<file path="src/rtl/elink_pkg.sv">
// -----------------------------------------------------------------------------
// elink_pkg
// Shared definitions for the eLink transmit arbiter slice.
//   - Channel index constants used to address the per-channel request and
//     grant vectors (CH_RR, CH_WR, CH_RD).
//   - owner_t: 2-bit encoding of the channel that received the last grant.
//   - PW_DEFAULT: default emesh packet width.
//   - BURST_W: width of the burst counter (MAX_BURST may be 1..15).
//   - onehot_to_owner: converts a one-hot grant vector into an owner_t.
// -----------------------------------------------------------------------------
package elink_pkg;

  localparam int PW_DEFAULT = 104;

  localparam int CH_RR  = 0;
  localparam int CH_WR  = 1;
  localparam int CH_RD  = 2;
  localparam int NUM_CH = 3;

  localparam int BURST_W = 4;

  typedef enum logic [1:0] {
    OWN_RR = 2'd0,
    OWN_WR = 2'd1,
    OWN_RD = 2'd2
  } owner_t;

  // A grant vector with no bit set maps to OWN_RR; callers only use the
  // result when some grant is active.
  function automatic owner_t onehot_to_owner(input logic [NUM_CH-1:0] grant);
    owner_t owner;
    owner = OWN_RR;
    if (grant[CH_WR]) begin
      owner = OWN_WR;
    end else if (grant[CH_RD]) begin
      owner = OWN_RD;
    end
    return owner;
  endfunction

endpackage

</file>
<file path="src/rtl/elink_arb_pick.sv">
// -----------------------------------------------------------------------------
// elink_arb_pick
// Purely combinational winner selection for the eLink transmit arbiter.
//
// Ports:
//   access     in  [NUM_CH]   request bits, indexed by CH_RR/CH_WR/CH_RD
//   last_owner in  owner_t    channel that received the most recent grant
//   burst_cnt  in  [BURST_W]  consecutive contended grants to last_owner
//   rr_ptr     in  owner_t    preferred channel of the wr/rd pair (WR or RD)
//   grant      out [NUM_CH]   one-hot winner, all zero when nobody requests
//
// The winner is chosen from the "eligible" set: normally every requester,
// but once last_owner has used up its burst while someone else is waiting,
// last_owner is dropped from the set for this one decision. Inside the
// eligible set rr always wins, and wr/rd are split by rr_ptr.
// -----------------------------------------------------------------------------
module elink_arb_pick
  import elink_pkg::*;
#(
  parameter int MAX_BURST = 4
)
(
  input  logic [NUM_CH-1:0]  access,
  input  owner_t             last_owner,
  input  logic [BURST_W-1:0] burst_cnt,
  input  owner_t             rr_ptr,
  output logic [NUM_CH-1:0]  grant
);

  logic [NUM_CH-1:0] owner_mask;
  logic [NUM_CH-1:0] eligible;
  logic              others_req;
  logic              limit_hit;

  // Decode last_owner into a mask so it can be removed from the request set.
  always_comb begin
    owner_mask = '0;
    case (last_owner)
      OWN_WR:  owner_mask[CH_WR] = 1'b1;
      OWN_RD:  owner_mask[CH_RD] = 1'b1;
      default: owner_mask[CH_RR] = 1'b1;
    endcase
  end

  // The burst limit only bites when some other channel is actually waiting;
  // a lone requester is never excluded.
  always_comb begin
    others_req = |(access & ~owner_mask);
    limit_hit  = others_req && (burst_cnt >= BURST_W'(MAX_BURST));
    eligible   = limit_hit ? (access & ~owner_mask) : access;
  end

  // Strict rr priority, then the wr/rd pair resolved by rr_ptr when both
  // are eligible. With rr excluded this naturally falls back to wr/rd, and
  // with wr or rd excluded it naturally picks rr or the other of the pair.
  always_comb begin
    grant = '0;
    if (eligible[CH_RR]) begin
      grant[CH_RR] = 1'b1;
    end else if (eligible[CH_WR] && eligible[CH_RD]) begin
      if (rr_ptr == OWN_RD) begin
        grant[CH_RD] = 1'b1;
      end else begin
        grant[CH_WR] = 1'b1;
      end
    end else if (eligible[CH_WR]) begin
      grant[CH_WR] = 1'b1;
    end else if (eligible[CH_RD]) begin
      grant[CH_RD] = 1'b1;
    end
  end

endmodule

</file>
<file path="src/rtl/elink_tx_arbiter.sv">
// -----------------------------------------------------------------------------
// elink_tx_arbiter
// Shares one eLink transmit channel between the read-response (rr), write
// (wr) and read (rd) emesh requesters through a single registered output
// slot with wait back-pressure.
//
// Ports:
//   clkin       in   single clock
//   hard_reset  in   synchronous, active-high reset
//   enable      in   1 = accept new packets, 0 = only drain the held packet
//   rr_access   in   read-response request valid
//   rr_packet   in   [PW] read-response packet
//   rr_wait     out  1 = rr not accepted this cycle
//   wr_access   in   write request valid
//   wr_packet   in   [PW] write packet
//   wr_wait     out  1 = wr not accepted this cycle
//   rd_access   in   read request valid
//   rd_packet   in   [PW] read packet
//   rd_wait     out  1 = rd not accepted this cycle
//   tx_access   out  registered output valid
//   tx_packet   out  [PW] registered output packet
//   tx_wait     in   downstream back-pressure
//   idle        out  1 = slot empty and nothing requesting
//
// Parameters:
//   PW         packet width
//   MAX_BURST  consecutive contended grants allowed to one channel (1..15)
// -----------------------------------------------------------------------------
module elink_tx_arbiter
  import elink_pkg::*;
#(
  parameter int PW        = PW_DEFAULT,
  parameter int MAX_BURST = 4
)
(
  input  logic          clkin,
  input  logic          hard_reset,
  input  logic          enable,
  input  logic          rr_access,
  input  logic [PW-1:0] rr_packet,
  output logic          rr_wait,
  input  logic          wr_access,
  input  logic [PW-1:0] wr_packet,
  output logic          wr_wait,
  input  logic          rd_access,
  input  logic [PW-1:0] rd_packet,
  output logic          rd_wait,
  output logic          tx_access,
  output logic [PW-1:0] tx_packet,
  input  logic          tx_wait,
  output logic          idle
);

  logic [NUM_CH-1:0]  access;
  logic [NUM_CH-1:0]  pick_grant;
  logic [NUM_CH-1:0]  grant;
  logic               load;
  logic               any_grant;
  logic               others_new;
  logic [PW-1:0]      next_packet;
  owner_t             grant_owner;

  owner_t             last_owner;
  owner_t             rr_ptr;
  logic [BURST_W-1:0] burst_cnt;

  assign access[CH_RR] = rr_access;
  assign access[CH_WR] = wr_access;
  assign access[CH_RD] = rd_access;

  // The slot may take a new packet when it is empty or being emptied this
  // cycle. Reset is folded in so no requester sees an acceptance that the
  // reset would throw away.
  assign load = enable & ~hard_reset & (~tx_access | ~tx_wait);

  elink_arb_pick #(
    .MAX_BURST (MAX_BURST)
  ) u_pick (
    .access     (access),
    .last_owner (last_owner),
    .burst_cnt  (burst_cnt),
    .rr_ptr     (rr_ptr),
    .grant      (pick_grant)
  );

  // A pick only becomes a grant on a load cycle; the waits are the inverse
  // of the qualified grant so at most one requester is released per cycle.
  always_comb begin
    grant       = pick_grant & {NUM_CH{load}};
    any_grant   = |grant;
    others_new  = |(access & ~grant);
    grant_owner = onehot_to_owner(grant);
  end

  assign rr_wait = ~grant[CH_RR];
  assign wr_wait = ~grant[CH_WR];
  assign rd_wait = ~grant[CH_RD];

  assign idle = ~tx_access & ~(|access);

  // Select the packet of whichever channel is granted this cycle.
  always_comb begin
    next_packet = rr_packet;
    if (grant[CH_WR]) begin
      next_packet = wr_packet;
    end else if (grant[CH_RD]) begin
      next_packet = rd_packet;
    end
  end

  // Output slot: loads on a grant, empties when a load cycle finds nobody
  // requesting, and also empties when the link is quiesced and downstream
  // takes the held packet. Otherwise the packet is held under tx_wait.
  always_ff @(posedge clkin) begin
    if (hard_reset) begin
      tx_access <= 1'b0;
      tx_packet <= '0;
    end else if (load) begin
      tx_access <= any_grant;
      if (any_grant) begin
        tx_packet <= next_packet;
      end
    end else if (!tx_wait) begin
      tx_access <= 1'b0;
    end
  end

  // Arbitration history. burst_cnt counts back-to-back grants to the same
  // owner only while somebody else is waiting; an uncontended grant clears
  // it and a change of owner restarts it at one. rr_ptr flips to the other
  // member of the wr/rd pair whenever one of them is served.
  always_ff @(posedge clkin) begin
    if (hard_reset) begin
      last_owner <= OWN_RR;
      rr_ptr     <= OWN_WR;
      burst_cnt  <= '0;
    end else if (any_grant) begin
      last_owner <= grant_owner;
      if (!others_new) begin
        burst_cnt <= '0;
      end else if (grant_owner != last_owner) begin
        burst_cnt <= BURST_W'(1);
      end else if (burst_cnt != '1) begin
        burst_cnt <= burst_cnt + 1'b1;
      end
      if (grant[CH_WR]) begin
        rr_ptr <= OWN_RD;
      end else if (grant[CH_RD]) begin
        rr_ptr <= OWN_WR;
      end
    end
  end

endmodule

</file>
<file path="config.mk">
export PLATFORM = ihp-sg13g2
export DESIGN_NAME = elink_tx_arbiter
export DESIGN_NICKNAME = d
export VERILOG_FILES = /design/src/rtl/elink_pkg.sv /design/src/rtl/elink_arb_pick.sv /design/src/rtl/elink_tx_arbiter.sv
export SDC_FILE = /design/constraint.sdc
export NUM_CORES = 1
export LEC_CHECK = 0
export BUFFER_PORTS_ARGS = -buffer_cell sg13g2_buf_2
export CAP_MARGIN = 20
export CORE_ASPECT_RATIO = 0.7
export CORE_MARGIN = 20
export CORE_UTILIZATION = 51
export CTS_CLUSTER_SIZE = 5
export DETAILED_ROUTE_END_ITERATION = 8
export HOLD_SLACK_MARGIN = 0.02
export PLACE_DENSITY = 0.95
export SLEW_MARGIN = 5
export SYNTH_ARGS = -nofsm -noshare
export SYNTH_HDL_FRONTEND = slang
export SYNTH_HIERARCHICAL = 1
export SYNTH_SLANG_ARGS = --single-unit
</file>
<file path="constraint.sdc">
create_clock -name clkin -period 4.28 [get_ports clkin]
set_input_delay 0.214 -clock clkin [delete_from_list [all_inputs] [get_ports clkin]]
set_output_delay 0.214 -clock clkin [all_outputs]
set_load 0.005 [all_outputs]
</file>
==> impl_metrics.ini, run 1 <==
[outcome]
status = finished with violations
violations = max-fanout violations

[detailed_routing]
wl_mm = 44.7
wl_metal2_mm = 21.5
drt_iter0_drc = 764
drt.antenna.violating_nets = 0
dr_wl_metal4_mm = 2.69
dr.pass1.iters = 4
drc_errors = 0
routedWlPerCell_um = 31.1
viasPerCell = 6.17
dr_wl_metal3_mm = 20.5
vias = 8861

[placed_design]
portBuffers = 427
dp_hpwl_mm = 35.0
finalWeightedCongestion = 0.655
place_ws_ps = 1810
place_inst = 1373

[sta]
drv_fanout = 1
setup_ws_ps = 1610
hold_violations = 0
tightest_slew_ps = 353
timing.final.crit_share_pct = 62.4
rsz0062_at_grt = no
max_slew_margin_pct = 85.9
tns_ps = 0
finalCriticalPeriod_ps = 2670
clock_skew_ps = 9.76
finalMaxSlewViolations = 0
setup_viol = 0
fmax_mhz = 374

[setup_path]
crit_required_ps = 4490
end_kind = flop
crit_fanout = 8
worst_ep_arrival_time_ps = 2880
cp-start-kind = flop
rr_startpoint = burst_cnt[2]
crit_start = burst_cnt[2]
worstSetupPathType = reg2reg

[grt]
grt_overflow = 0
grt_pass1_wl_mm = 64.6
grt_pass1_vias = 8616
grt_use_total_pct = 14.6
grt_start_max_net_pins = 17
antenna_found_initial = 0

[yosys]
syn_area_um2 = 12700
synthCells = 804
yosys_warnings = 4
synth_flop_cell = dfrbpq_1
yosysSeqAreaShare_pct = 43.6
ys_ff_latch = 113
ys_types = 30
avgSynthCellArea_um2 = 15.8

[die]
taps = 0
start_util_pct = 52.5
core_um2 = 24200
die_w_um = 229
io_pins = 428
die_h_um = 172
rows = 34
dieArea_um2 = 39300

[clock_tree]
clockRootBuffer = buf_8
cts_setup_buffers = 0
clk_pin_slew_ps = 20
numCtsBuffers = 49
cts_tree = built
cts_resized = 0
htree_levels = 5
clkSinkCount = 113
clk_latency_ps = 370
postCtsHoldBufs = 0
clk_path_buf_depth = 3

[min_path]
hold_class = in2reg
min-delay-start = hard_reset

[cells_and_area]
drive_gt1_share_pct = 33.5
stdcell_count = 1437
area_growth_pct = 46.0
layout.nets = 1743
nFillCells = 988
antenna_cells = 0

[power_and_ir_drop]
powerDensity_nw_per_um2 = 188
power.leakage_nw = 514
peakVddDrop_uv = 2530

[job]
drv_cap = 0
## flip-flops by register name (all words and copies together), names as in the netlist
name        cells
tx_packet     104
burst_cnt       4
last_owner      2
rr_ptr          2
tx_access       1
## synth_stat cells (2+ instances only)
cell type	count	area [µm²]
nand2b_1	108	980
a21o_1	3	38.1
o21ai_1	111	1010
nand2_2	3	32.7
a221oi_1	106	1540
nor2b_1	5	45.4
nand2_1	6	43.5
nor2_1	2	14.5
nand4_1	3	32.7
a21oi_1	11	99.8
buf_16	6	272
buf_4	5	72.6
buf_8	20	472
and2_1	5	45.4
dfrbpq_1	113	5540
nor3_1	3	27.2
or2_1	4	36.3
inv_1	112	610
a22oi_1	106	1150
nand3_1	7	63.5
buf_2	31	281
buf_1	26	189
## routing by layer
metal   global-route usage (%)  share of wire, %  vias up
Metal4                   0.643               6.0       11
Metal5                       0              0.13        -
Metal1                       -                 -     4171
Metal3                    23.5                46      530
Metal2                    35.7                48     4149
## critical path, cell delays in order (launching register included)
cell      delay [ps]
dfrbpq_1         220
or2_1            200
nor2b_1          150
o21ai_1           80
a21oi_1          190
nor2b_1          370
buf_1            200
buf_1            150
buf_1            170
buf_1            180
buf_1            210
a22oi_1          100
nand2b_1         130
a221oi_1         170
## cell families (layout without fill, tap and decap cells)
| kind of cell | Yosys count | in the layout | synth area share (%) |
|---|---|---|---|
| other | 1 | 113 | 0.0572 |
| DFF | 113 | 113 | 43.6 |
| buffers and inverters | 200 | 721 | 14.9 |
| AOI/OAI and AO/OA | 338 | 338 | 30.3 |
| and+or+nand+nor | 152 | 152 | 11.0 |
## cell type report
class	count	area (µm²)	share of cell area, %
clock inverter	15	81.6	0.441
sequential	113	5540	29.9
clock buffer	49	1500	8.12
timing repair buffer	545	4730	25.5
tie	113	820	4.43
multi-input combinational	490	5250	28.3
inverter	112	610	3.29
## layout by cell type, fill, tap and decap left out, types with 4 or more instances in the layout
cell type	instances
a22oi_1	106
inv_1	127
dfrbpq_1	113
a221oi_1	106
or2_1	4
nand2_1	6
tiehi	113
a21oi_1	11
and2_1	5
buf_8	33
buf_1	118
o21ai_1	111
nand2b_1	108
buf_2	427
buf_16	16
nor2b_1	5
nand3_1	7
## metrics by stage
step	instance area [µm²]	util [%]	total power, mW	hold slack [ps]
3_5_place_dp	16900	70.1	1.92	297
5_1_grt	18500	76.6	3.60	38.5
4_1_cts	18500	76.6	3.49	38.9
6_report	18500	76.6	3.49	48.0
3_3_place_gp	16900	70.1	1.91	291
2_1_floorplan	13500	-	1.74	288
## path summary, 6_finish.rpt
kind              cells past startpoint  slack, ps             to
setup / recovery                     13       1610  tx_packet[53]
hold / removal                        2         50  tx_packet[84]
setup reg to reg                     13       1610  tx_packet[53]
hold reg to reg                       2        300  tx_packet[13]
## where the power goes
group	switching (mW)	internal, mW
clock network	0.446	1.12
registers	0.0248	1.52
logic	0.200	0.188
No activity file was read; power rests on OpenSTA's default activity.
==> run 2, diff against run 1 <==
CORE_UTILIZATION = 47   (was 51)
PLACE_DENSITY = 0.9   (was 0.95)
clock period = 2.5 ns   (was 4.28 ns; I/O delays follow)
==> run 2 against run 1 <==
Against the previous run:
- the run still ends with max-fanout violations unresolved
- flip-flop and latch count unchanged
- largest cell class is now non-clock buffers
- sequential power increased by 71%
- highest routed layer unchanged
- utilization about the same
- clock power increased by 71%
- combinational power increased by 93%
- routed wire length increased by 6.2%
- hold slack got worse by 17 ps
- non-clock buffer count increased by 87
- die area increased by 6.7%
- via count increased by 4.4%
==> impl_metrics.ini, run 2 (synthesis results as in run 1) <==
[power_and_ir_drop]
power.leakage_nw = 573
peakVddDrop_uv = 5290
powerDensity_nw_per_um2 = 305

[grt]
grt_pass1_wl_mm = 68.3
grt_start_max_net_pins = 17
grt_overflow = 0
antenna_found_initial = 0
grt_use_total_pct = 14.3
grt_pass1_vias = 9041

[setup_path]
crit_fanout = 8
end_kind = flop
crit_buf_inv = 3
cp-start-kind = flop
path_delay_family = simple AND/OR/NAND/NOR gates
worst_ep_arrival_time_ps = 2540
slowest_delay_ps = 400
crit_required_ps = 2740
cp_cell_sequence = or2_1 > a21oi_2 > o21ai_1 > nor2b_1 > or2_1 > nand2_1 > buf_1 > buf_1 > o21ai_1 > a221oi_1 > dlygate4sd3_1
critPathSlowestCell = dlygate4sd3_1
worstSetupPathType = reg2reg

[clock_tree]
clk_pin_slew_ps = 20
clkSinkCount = 113
clockRootBuffer = buf_8
htree_levels = 5
clk_path_buf_depth = 3
cts_setup_buffers = 0
clk_latency_ps = 360
cts_tree = built
numCtsBuffers = 49

[cells_and_area]
reg_top3 = tx_packet x104, burst_cnt x4
antenna_cells = 0
stdcell_count = 1524
largest-register = tx_packet
largest_register_ffs = 104
drive_gt1_share_pct = 31.8
final_cell_mix = 429 x buf_2, 127 x inv_1, 127 x buf_1
layout.nets = 1830
layout_commonest_cell = buf_2
area_growth_pct = 56.5
utilization_pct = 76.6

[sta]
finalMaxSlewViolations = 0
rsz0062_at_grt = no
tns_ps = 0
tightest_slew_ps = 314
drv_fanout = 1
finalCriticalPeriod_ps = 2300
hold_violations = 0
whs_ps = 30.8
fmax_mhz = 436
clock_skew_ps = 8.92
timing.final.crit_share_pct = 91.8
max_slew_margin_pct = 87.5
setup_viol = 0
setup_ws_ps = 204

[placed_design]
place_ws_ps = 352
portBuffers = 427
place_inst = 1384
finalWeightedCongestion = 0.656
dp_hpwl_mm = 35.3

[die]
dieArea_um2 = 41900
die_w_um = 236
io_pins = 428
core_um2 = 25900
taps = 0
die_h_um = 177
start_util_pct = 49.0
rows = 35

[outcome]
status = finished with violations
violations = max-fanout violations

[detailed_routing]
wl_mm = 47.5
drt.antenna.violating_nets = 0
vias = 9255
drc_errors = 0
dr.pass1.iters = 5
drt_iter0_drc = 840
dr_wl_metal4_mm = 3.78
viasPerCell = 6.07
routedWlPerCell_um = 31.2
wl_metal2_mm = 23.0
dr_wl_metal3_mm = 20.5

[min_path]
hold_class = in2reg

[job]
drv_cap = 0
## run 2: cell count changes in the layout (fill, tap and decap cells not counted)
cell | before | now
nor2b_1 | 5 | 4
dlygate4sd3_1 | 0 | 76
buf_2 | 427 | 429
buf_1 | 118 | 127
nor2b_2 | 1 | 2
## run 2: worst reg2reg max path, delay by kind of cell, from the launching register on
kind / cells / stage delay [ps]
AOI/OAI and AO/OA: 4 / 360
buffers and inverters: 3 / 780
DFF: 1 / 220
and+or+nand+nor: 4 / 820
## run 2: path summary, 6_finish.rpt
| kind | from | cells past startpoint | slack, ps | endpoint |
|---|---|---|---|---|
| worst min-delay path | rr_packet[60] | 3 | 30 | tx_packet[60] |
| worst min register to register | tx_packet[17] | 2 | 300 | tx_packet[17] |
| worst max register to register | burst_cnt[2] | 11 | 200 | tx_packet[82] |
| worst max-delay path | burst_cnt[2] | 11 | 200 | tx_packet[82] |
## run 2: layout make-up
cell class                 instances  area [µm²]
clock buffer                      49        1500
multi-input combinational        490        5250
clock inverter                    15        81.6
tie                              113         820
timing repair buffer             632        6050
sequential                       113        5540
inverter                         112         610
fill                            1015        6050
## run 2: stage by stage
step / cell area (µm²) / power [mW]
3_3_place_gp: 17000 / 3.27
5_1_grt: 19900 / 6.23
6_report: 19900 / 6.06
2_1_floorplan: 13500 / 2.98
3_5_place_dp: 17000 / 3.29
4_1_cts: 19800 / 6.03
## run 2: metal layers
layer | vias to the layer above | GRT usage [%] | part of all wire, %
Metal3 | 650 | 22.1 | 43
Metal4 | 24 | 1.07 | 8.0
Metal2 | 4239 | 35.7 | 49
Metal5 | - | 0.0666 | 0.34
Metal1 | 4342 | - | -
## run 2: power breakdown
group / internal [mW] / total, mW / switching (mW)
clock: 1.91 / 2.67 / 0.760
sequential: 2.60 / 2.64 / 0.0439
combinational: 0.389 / 0.749 / 0.359
total: 4.90 / 6.06 / 1.16
## run 2: repair_timing
| item | in CTS | in global routing |
|---|---|---|
| hold buffers | 74 | 2 |
| endpoints found under the setup margin | 0 | 1 |
| resized for setup | 0 | 1 |
| hold endpoints to repair | 72 | 2 |
==> run 3, diff against run 2 <==
--- a/config.mk
+++ b/config.mk
@@ -11,3 +11,3 @@
 export CORE_MARGIN = 20
-export CORE_UTILIZATION = 47
+export CORE_UTILIZATION = 30
 export CTS_CLUSTER_SIZE = 5
@@ -15,3 +15,3 @@
 export HOLD_SLACK_MARGIN = 0.02
-export PLACE_DENSITY = 0.9
+export PLACE_DENSITY = 0.64
 export SLEW_MARGIN = 5
==> constraint.sdc (replaced) <==
create_clock -name clkin -period 2.5 [get_ports clkin]
set_input_delay 0.5 -clock clkin [delete_from_list [all_inputs] [get_ports clkin]]
set_output_delay 0.5 -clock clkin [all_outputs]
set_load 0.005 [all_outputs]
==> run 3 against run 2 <==
Against the previous run:
- the flow still finishes with violations (max-fanout violations)
- non-clock buffer count shrank 71
- worst setup slack gained 4.5 ps
- flip-flop and latch count is the same
- sequential share of layout area grew 1.7 points
- die area grew 44%
- fmax grew 0.20%
- routed wire length shrank 8.5%
- utilization shrank 31 points
- register-to-register slack gained 260 ps
- critical path depth shrank 4
- largest cell class is now sequential cells
==> impl_metrics.ini, run 3 (synthesis results as in run 1) <==
[sta]
max_slew_margin_pct = 88.2
hold_violations = 0
timing.final.crit_share_pct = 91.7
rsz0062_at_grt = no
clock_skew_ps = 17.8
fmax_mhz = 436
whs_ps = 299
tightest_slew_ps = 296
setup_viol = 0
finalCriticalPeriod_ps = 2290
setup_ws_ps = 208
drv_fanout = 1
finalMaxSlewViolations = 0
tns_ps = 0

[die]
taps = 0
dieArea_um2 = 60600
die_h_um = 212
core_um2 = 40800
die_w_um = 286
start_util_pct = 31.1
rows = 44
io_pins = 428

[clock_tree]
cts_setup_buffers = 0
numCtsBuffers = 49
clk_path_buf_depth = 3
postCtsHoldBufs = 0
clk_pin_slew_ps = 30
clkSinkCount = 113
clk_latency_ps = 380
clockRootBuffer = buf_8
cts_tree = built
htree_levels = 5
cts_resized = 0

[cells_and_area]
reg_top3 = tx_packet x104, burst_cnt x4
layout.nets = 1759
largest_register_ffs = 104
antenna_cells = 0
final_cell_area_um2 = 18700
layout_commonest_cell = buf_2
area_growth_pct = 47.5
largest-register = tx_packet
utilization_pct = 45.9
stdcell_count = 1453
nFillCells = 2561
final_cell_mix = 438 x buf_2, 127 x inv_1, 118 x buf_1
drive_gt1_share_pct = 34.2

[job]
drv_cap = 0

[setup_path]
crit_start = burst_cnt[2]
worstSetupPathType = reg2out
crit_fanout = 8
worst-r2r-cell-count = 10
crit_end = wr_wait
cp-start-kind = flop
rr_startpoint = burst_cnt[2]
crit_required_ps = 2000
end_kind = output pin
worst_ep_arrival_time_ps = 1790
r2r_slack_ps = 460
r2r-end = tx_packet[17]

[power_and_ir_drop]
power_frac_comb_pct = 11.0
power_mw = 5.98
power.leakage_nw = 1490
p_sw_mw = 1.14
seq_power_share_pct = 44.1
powerDensity_nw_per_um2 = 320
p_int_mw = 4.84
switching_share_pct = 19.1
clockPowerShare_pct = 45.0
peakVddDrop_uv = 3950

[grt]
grt_start_max_net_pins = 17
antenna_found_initial = 0
grt_pass1_vias = 8766
grt_overflow = 0
grt_use_total_pct = 9.12
grt_pass1_wl_mm = 63.3

[placed_design]
place_ws_ps = 226
finalWeightedCongestion = 0.636
portBuffers = 427
dpl_cell_area_um2 = 17100
place_inst = 1389
dp_hpwl_mm = 36.4

[outcome]
status = finished with violations
violations = max-fanout violations

[detailed_routing]
routedWlPerCell_um = 29.9
wl_mm = 43.5
vias = 8059
viasPerCell = 5.55
drt.antenna.violating_nets = 0
dr.pass1.iters = 4
drt_iter0_drc = 384
drc_errors = 0

[min_path]
hold_class = reg2reg
==> run 3: power by group through the flow <==
stage | Combinational, mW | Sequential [mW] | Clock (mW)
3_5_place_dp | 0.650 | 2.65 | 0
2_1_floorplan | 0.328 | 2.65 | 0
5_1_grt | 0.722 | 2.64 | 2.84
4_1_cts | 0.653 | 2.64 | 2.73
6_report | 0.657 | 2.64 | 2.69
3_3_place_gp | 0.648 | 2.65 | 0
==> run 3: area by class of cell <==
cell class	count	area [µm²]	share of cell area [%]
Timing Repair Buffer	561	4910	26.2
Multi-Input combinational cell	490	5250	28.1
Clock inverter	15	81.6	0.436
Tie cell	113	820	4.38
Sequential cell	113	5540	29.6
Inverter	112	610	3.26
Clock buffer	49	1500	8.04
==> run 3: worst max-delay path: stages (launching register included) <==
cell      delay (ps)
dfrbpq_1         220
or2_1            190
nand3_1          110
o21ai_1           50
nor2b_1          290
buf_1            260
nand2_1          180
buf_2            120
==> run 3: how the worst min path moves through the flow <==
stage          cells after the start           from            end  slack [ps]
6_report                           2  tx_packet[30]  tx_packet[30]         300
5_1_grt                            2     hard_reset  tx_packet[79]         310
4_1_cts                            2  tx_packet[30]  tx_packet[30]         300
3_5_place_dp                       2  tx_packet[30]  tx_packet[30]         290
3_3_place_gp                       2  tx_packet[72]  tx_packet[72]         290
2_1_floorplan                      2      rr_ptr[1]      rr_ptr[1]         290
==> run 3: routing by layer <==
metal	vias to the layer above	GRT usage (%)	wire length, µm	part of all wire, %
Metal5	-	0	0	0
Metal2	3751	20.3	21200	49
Metal1	4190	-	-	-
Metal3	118	16.5	21600	50
Metal4	0	0	693	1.6
